$ cat config.mk
export PLATFORM = ihp-sg13g2
export DESIGN_NAME = data_cache
export DESIGN_NICKNAME = d
export VERILOG_FILES = /design/src/rtl/data_cache.sv
export SDC_FILE = /design/constraint.sdc
export NUM_CORES = 2
export LEC_CHECK = 0
export ABC_AREA = 1
export ABC_CLOCK_PERIOD_IN_PS = 5900
export BUFFER_PORTS_ARGS = -buffer_cell sg13g2_buf_1
export CAP_MARGIN = 0
export CORE_MARGIN = 20
export CORE_UTILIZATION = 66
export DETAILED_ROUTE_END_ITERATION = 8
export PLACE_DENSITY_LB_ADDON = 0.3
export SETUP_SLACK_MARGIN = 0.15
export SLEW_MARGIN = 20
export SYNTH_ARGS = -nofsm -noshare
export SYNTH_HDL_FRONTEND = slang
export SYNTH_SLANG_ARGS = --single-unit
$ cat constraint.sdc
create_clock -name clock -period 5.9 [get_ports clock]
set_input_delay 0.885 -clock clock [delete_from_list [all_inputs] [get_ports clock]]
set_output_delay 0.885 -clock clock [all_outputs]
set_load 0.005 [all_outputs]
$ cat src/rtl/data_cache.sv
// Direct-mapped write-back, write-allocate data cache in front of data_memory.
// Ports: CPU word side (read/write/address/writedata/readdata/busywait), memory block side (mem_*).
module data_cache #(
    parameter int LINES = 8
) (
    input  logic         clock,
    input  logic         reset,
    input  logic         read,
    input  logic         write,
    input  logic [31:0]  address,
    input  logic [31:0]  writedata,
    output logic [31:0]  readdata,
    output logic         busywait,
    output logic         mem_read,
    output logic         mem_write,
    output logic [27:0]  mem_address,
    output logic [127:0] mem_writedata,
    input  logic [127:0] mem_readdata,
    input  logic         mem_busywait
);

    localparam int IDX  = $clog2(LINES);
    localparam int TAGW = 28 - IDX;

    typedef enum logic [1:0] {
        IDLE,
        WRITE_BACK,
        MEM_READ,
        UPDATE
    } state_t;

    state_t state;

    logic [LINES-1:0] valid;
    logic [LINES-1:0] dirty;
    logic [TAGW-1:0]  tags [LINES];
    logic [127:0]     data [LINES];
    logic [127:0]     fill;
    logic             issued;

    logic [IDX-1:0]  idx;
    logic [TAGW-1:0] tag;
    logic [1:0]      word;
    logic [6:0]      wofs;
    logic            req;
    logic            hit;
    logic            done;
    logic            unused_addr;

    assign idx  = address[3+IDX:4];
    assign tag  = address[31:4+IDX];
    assign word = address[3:2];
    assign wofs = {word, 5'b0};
    assign req  = read | write;
    assign hit  = valid[idx] && (tags[idx] == tag);

    // A memory state may only finish once the request has been visible for
    // a full cycle, so a memory that raises busywait late is not mistaken
    // for an instant completion.
    assign done = issued && !mem_busywait;

    assign busywait = req && !(state == IDLE && hit);
    assign readdata = (state == IDLE && hit) ? data[idx][wofs +: 32] : '0;

    assign unused_addr = ^address[1:0];

    always_ff @(posedge clock) begin
        if (reset) begin
            state         <= IDLE;
            valid         <= '0;
            dirty         <= '0;
            issued        <= 1'b0;
            mem_read      <= 1'b0;
            mem_write     <= 1'b0;
            mem_address   <= '0;
            mem_writedata <= '0;
        end else begin
            unique case (state)
                IDLE: begin
                    if (req) begin
                        if (hit) begin
                            if (write) begin
                                data[idx][wofs +: 32] <= writedata;
                                dirty[idx]            <= 1'b1;
                            end
                        end else if (valid[idx] && dirty[idx]) begin
                            state         <= WRITE_BACK;
                            mem_write     <= 1'b1;
                            mem_address   <= {tags[idx], idx};
                            mem_writedata <= data[idx];
                        end else begin
                            state       <= MEM_READ;
                            mem_read    <= 1'b1;
                            mem_address <= address[31:4];
                        end
                    end
                end
                WRITE_BACK: begin
                    issued <= 1'b1;
                    if (done) begin
                        issued      <= 1'b0;
                        dirty[idx]  <= 1'b0;
                        mem_write   <= 1'b0;
                        mem_read    <= 1'b1;
                        mem_address <= address[31:4];
                        state       <= MEM_READ;
                    end
                end
                MEM_READ: begin
                    issued <= 1'b1;
                    if (done) begin
                        issued   <= 1'b0;
                        mem_read <= 1'b0;
                        fill     <= mem_readdata;
                        state    <= UPDATE;
                    end
                end
                UPDATE: begin
                    data[idx]  <= fill;
                    tags[idx]  <= tag;
                    valid[idx] <= 1'b1;
                    dirty[idx] <= 1'b0;
                    state      <= IDLE;
                end
            endcase
        end
    end

endmodule

Word-level counts from Yosys, hierarchy flattened
Memories as Yosys holds them, arrays and structs flattened.
Cells that the tools add are included.
{"block": "word_totals", "register_bits": 305, "latchBits": 0, "ram_bits": 1224, "romBits": 0, "inputBits": 197, "output_inout_bits": 191, "elab_cells": 355, "memories": 2}
{"block": "op_classes", "n_addsub": 1, "mul": 0, "div_mod_pow": 0, "n_lt_le_gt_ge": 2, "n_eq_ne": 12, "n_shift": 3, "mux": 171, "bitwise_logic": 135, "n_reduce_logical": 20}
{"memory": "data", "depth": 8, "word_bits": 128, "rd": 1, "rd_ports_with_merged_regs": 0, "wr": 1, "line_no": "37", "text": "logic [127:0] data [LINES];"}
{"memory": "tags", "depth": 8, "word_bits": 25, "rd": 1, "rd_ports_with_merged_regs": 0, "wr": 1, "line_no": "36", "text": "logic [TAGW-1:0] tags [LINES];"}
{"operator": "$mux 1", "count": 148}
{"operator": "$or 1x1->1", "count": 129}
{"operator": "$mux 128", "count": 1}
{"operator": "$shift 32x9->128 const A", "count": 1}
{"operator": "$shiftx 128x8->32", "count": 1}
{"operator": "$shiftx 32x9->128", "count": 1}
{"operator": "$mux 28", "count": 4}
{"operator": "$pmux 28 s2", "count": 1}
{"operator": "$mux 32", "count": 1}
{"operator": "$mux 8", "count": 4}
{"operator": "$eq 25x25->1", "count": 1}
{"operator": "$pmux 8 s3", "count": 1}
{"operator": "$or 8x8->8", "count": 2}
{"operator": "$ne 2x2->1 const B", "count": 7}
{"operator": "$reduce_and 4->1", "count": 3}
{"operator": "$mux 2", "count": 5}
{"operator": "$reduce_and 5->1", "count": 2}
{"operator": "$neg 7->9", "count": 1}
{"operator": "$and 8x8->8", "count": 1}
{"operator": "$not 8->8", "count": 1}
{"operator": "$pmux 2 s4", "count": 1}
{"operator": "$bmux 1 s3", "count": 2}
{"operator": "$logic_and 1x1->1", "count": 6}
{"operator": "$reduce_and 6->1", "count": 1}
{"operator": "other kinds (15)", "count": 19}

Logic depth before layout (Yosys ltp)
{"block": "logic_depth", "ltp_word": 9, "ltp_mapped": 25, "depth_no_buf": 19}

Least setup slack after synthesis
No wires, ideal clock.
{"block": "synth_timing", "path_type": "input port to output port", "from": "input port address[4]", "to": "output port readdata[10]", "t_arrival_ns": 2.196, "required_time_ns": 5.015, "slack_ns": 2.819, "path_stages": 19, "n_path_buf": 6, "path_cell_list": "buf_16 buf_16 nor2_2 buf_8 buf_16 nand2_2 nand2_1 nor2_2 nand2_2 nor2_2 nor2_2 nand2_1 nor2_2 nand3_1 nor2_2 nand2_1 buf_1 buf_1 a21oi_1"}
{"block": "synth_via", "elab_chain_len": 5, "word_cells_on_any_way": 9, "cone_classes": "eq/ne: 1; shift: 1; mux: 3; reduce/logical: 2; memory: 2"}
{"item": "start: declaration", "line_no": "10", "text": "input logic [31:0] address,"}
{"item": "branches (longest 4 deep; another with $mem_v2 8x128)"}
{"item": "$mux 32 (*)", "line_no": "63", "text": "assign readdata = (state == IDLE && hit) ? data[idx][wofs +: 32] : '0;"}
{"item": "end: declaration", "line_no": "12", "text": "output logic [31:0] readdata,"}
Every way passes the cells marked *. The select of a mux whose other input is x is not followed.

Worst setup path after layout
{"block": "layout_timing", "from": "input port address[5]", "to": "output port readdata[0]"}
Same word-level chain as after synthesis.

==> flow_metrics.tcl <==
set metrics [dict create \
    min_from "data[1][119]" \
    via_per_inst 6.20 \
    path_class "in2out" \
    wl_per_cell_um 32.1 \
    clock-root-buffer "buf_16" \
    cts_resized 0 \
    period_share_pct 85.0 \
    place.gp.congestion 0.587 \
    syn_inst 8777 \
    cts_buffers 241 \
    synth_comb_area_leader "simple AND/OR/NAND/NOR gates" \
    power_mw 28.5 \
    dieArea_mm2 0.271 \
    die_y_um 520 \
    syn_area_per_cell_um2 17.4 \
    dp.cells 10817 \
    ant_nets 0 \
    synthFlopType "dfrbpq_1" \
    areaGrowthSynthToFinish_pct 8.51 \
    n_tap_cell 0 \
    drv_fanout 1 \
    arrival_ns 4.13 \
    fin_util_pct 72.3 \
    clk_pin_slew_ns 0.02 \
    violations "max-fanout violations" \
    rsz0062_at_grt "no" \
    synth_top_area_share_pct 49.2 \
    ir_drop_v 0.00686 \
    routed_wl_um 355000 \
    max_freq_mhz 199 \
    synth_cell_type_count 34 \
    grt_usage_pct 16.4 \
    start_util_pct 66.6 \
    cp-start-kind "input port" \
    r2r_cells 13 \
    finalSetupViolCount 0 \
    synth_xor_area_share_pct 0.0286 \
    drive_above_1_share_pct 17.0 \
    overflow 0 \
    grt_start_max_net_pins 17 \
    drcViolationCount 0 \
    final_nets 11257 \
    die_w_um 520 \
    slew_headroom_pct 65.8 \
    cts.sink_count 1529 \
    cp_max_fo 8 \
    postCtsHoldBufs 0 \
    cp.required_ns 5.02 \
    dpl_cell_area_mm2 0.154 \
    syn-cell-area_mm2 0.152 \
    antenna_found_initial 1 \
    synthSimpleGateAreaFrac_pct 30.0 \
    maxCapViolCount 0 \
    grt_pass1_wl_um 518000 \
    clockBufferDepth 4 \
    cellPowerDensity_mw_per_mm2 172 \
    final.setup_skew_ns 0.0128 \
    vias 68617 \
    tns_ns 0 \
    hp-class "reg2reg" \
    leakagePower_nw 5000 \
    yosysTopAreaCell "dfrbpq_1" \
    cts_setup_buffers 0 \
    worstMarginPinSlew_ns 0.857 \
    hold_end "data[1][119]" \
    portBuffers 385 \
    hpwl_um 279000 \
    final_max_slew_viol_count 0 \
    end_kind "output pin" \
    muxShareOfSynthArea_pct 0 \
    first_pass_iters 5 \
    grt_pass1_vias 66287 \
    clock_latency_ns 0.44 \
    hold_viol_final 0 \
    synth-seq-area-share_pct 49.2 \
    synth-compound-area-share_pct 7.48 \
    core_area_mm2 0.229 \
    layoutNonFillerInstCount 11061 \
    cts_htree_levels 5 \
    finalCriticalPeriod_ns 5.01 \
    r2r-end "data[0][21]" \
    outcome "finished with violations" \
    r2r_start "state[0]" \
    ff2ff_setup_slack_ns 2.65 \
    num_io_pins 388 \
    ys_ff_latch 1529 \
    yosys-top-cells-area "dfrbpq_1, nand2_2, nand3_1" \
    row_count 126 \
    cts_tree "built" \
    yosysWarnings 1 \
    hold_depth 2 \
    dr.first_iter.drc_count 5496 \
    design_area_mm2 0.165 \
]
==> report_power, final <==
group | internal (mW) | switching [mW]
registers | 16.1 | 0.501
logic | 0.830 | 1.93
clock network | 5.97 | 3.13
total | 22.9 | 5.56
==> stage by stage <==
stage | hold WS, ns | setup slack (ns)
after floorplan | 0.263 | 2.82
after global placement | 0.273 | 1.07
after detailed placement | 0.279 | 1.01
after CTS | 0.286 | 0.978
after global routing | 0.293 | 0.719
final | 0.284 | 0.886
==> routing by layer <==
metal	wire, um	GRT usage [%]
Metal2	163000	37.9
Metal3	159000	26.6
Metal4	31400	2.19
Metal5	1020	0.0545
==> sequential cells by signal, indices dropped and copies added, names as in the netlist <==
| register | count |
|---|---|
| valid | 8 |
| mem_write | 1 |
| mem_read | 1 |
| state | 2 |
| mem_writedata | 128 |
| dirty | 8 |
| fill | 128 |
| issued | 1 |
| tags | 200 |
| mem_address | 28 |
| data | 1024 |
==> worst max path at each step <==
stage                     from           end  slack, ns  depth (start not counted)
detailed placement  address[6]  readdata[19]       1.01                         20
floorplan           address[4]  readdata[10]       2.82                         19
CTS                 address[5]   readdata[0]       0.98                         15
global route        address[5]  readdata[19]       0.72                         20
finish              address[5]   readdata[0]       0.89                         15
global placement    address[5]   readdata[0]       1.07                         15
==> cell usage after synthesis, types with 149 or more instances <==
library cell	n
buf_4	149
nand2_1	1368
dfrbpq_1	1529
a21oi_1	401
nand2_2	1539
a22oi_1	376
buf_16	227
nor2_1	617
buf_1	258
o21ai_1	313
buf_8	187
inv_1	181
nand3_1	1194
==> logic make-up (layout without fill, tap and decap cells) <==
family | Yosys count | in the layout
compound gates | 1148 | 1148
buf+inv | 1059 | 1814
xor+xnor | 3 | 3
simple gates | 5037 | 5037
other cells | 1 | 1530
flops | 1529 | 1529
==> layout by cell type (no fill, tap or decap), types with 68 or more instances in the layout <==
| cell | instances |
|---|---|
| a21oi_1 | 401 |
| nand3_1 | 1194 |
| nand2_1 | 1368 |
| nor2_1 | 617 |
| dfrbpq_1 | 1529 |
| a22oi_1 | 376 |
| buf_16 | 242 |
| nand2_2 | 1539 |
| buf_1 | 1360 |
| and4_1 | 83 |
| nor2_2 | 68 |
| o21ai_1 | 313 |
| tiehi | 1529 |
| inv_1 | 182 |
==> critical path, stage by stage <==
cell	delay [ns]
buf_1	0.23
nor3_2	0.45
buf_1	0.35
buf_1	0.31
buf_1	0.31
buf_1	0.32
buf_1	0.24
buf_1	0.24
nand2_1	0.09
nand2_1	0.05
a221oi_1	0.04
and3_1	0.19
nand2b_1	0.16
a21oi_1	0.13
buf_1	0.11
==> area by class of cell <==
| type | count | area [um2] |
|---|---|---|
| fillers | 10261 | 63300 |
| clock buffers | 242 | 11000 |
| flip-flops and latches | 1529 | 74900 |
| tie cells | 1529 | 11100 |
| multi-input cells | 6188 | 57100 |
| inverters | 190 | 1070 |
| repair buffers | 1381 | 10100 |
| clock inverters | 1 | 5.44 |
| diodes | 1 | 5.44 |
Power figures use the tool's default switching activity.
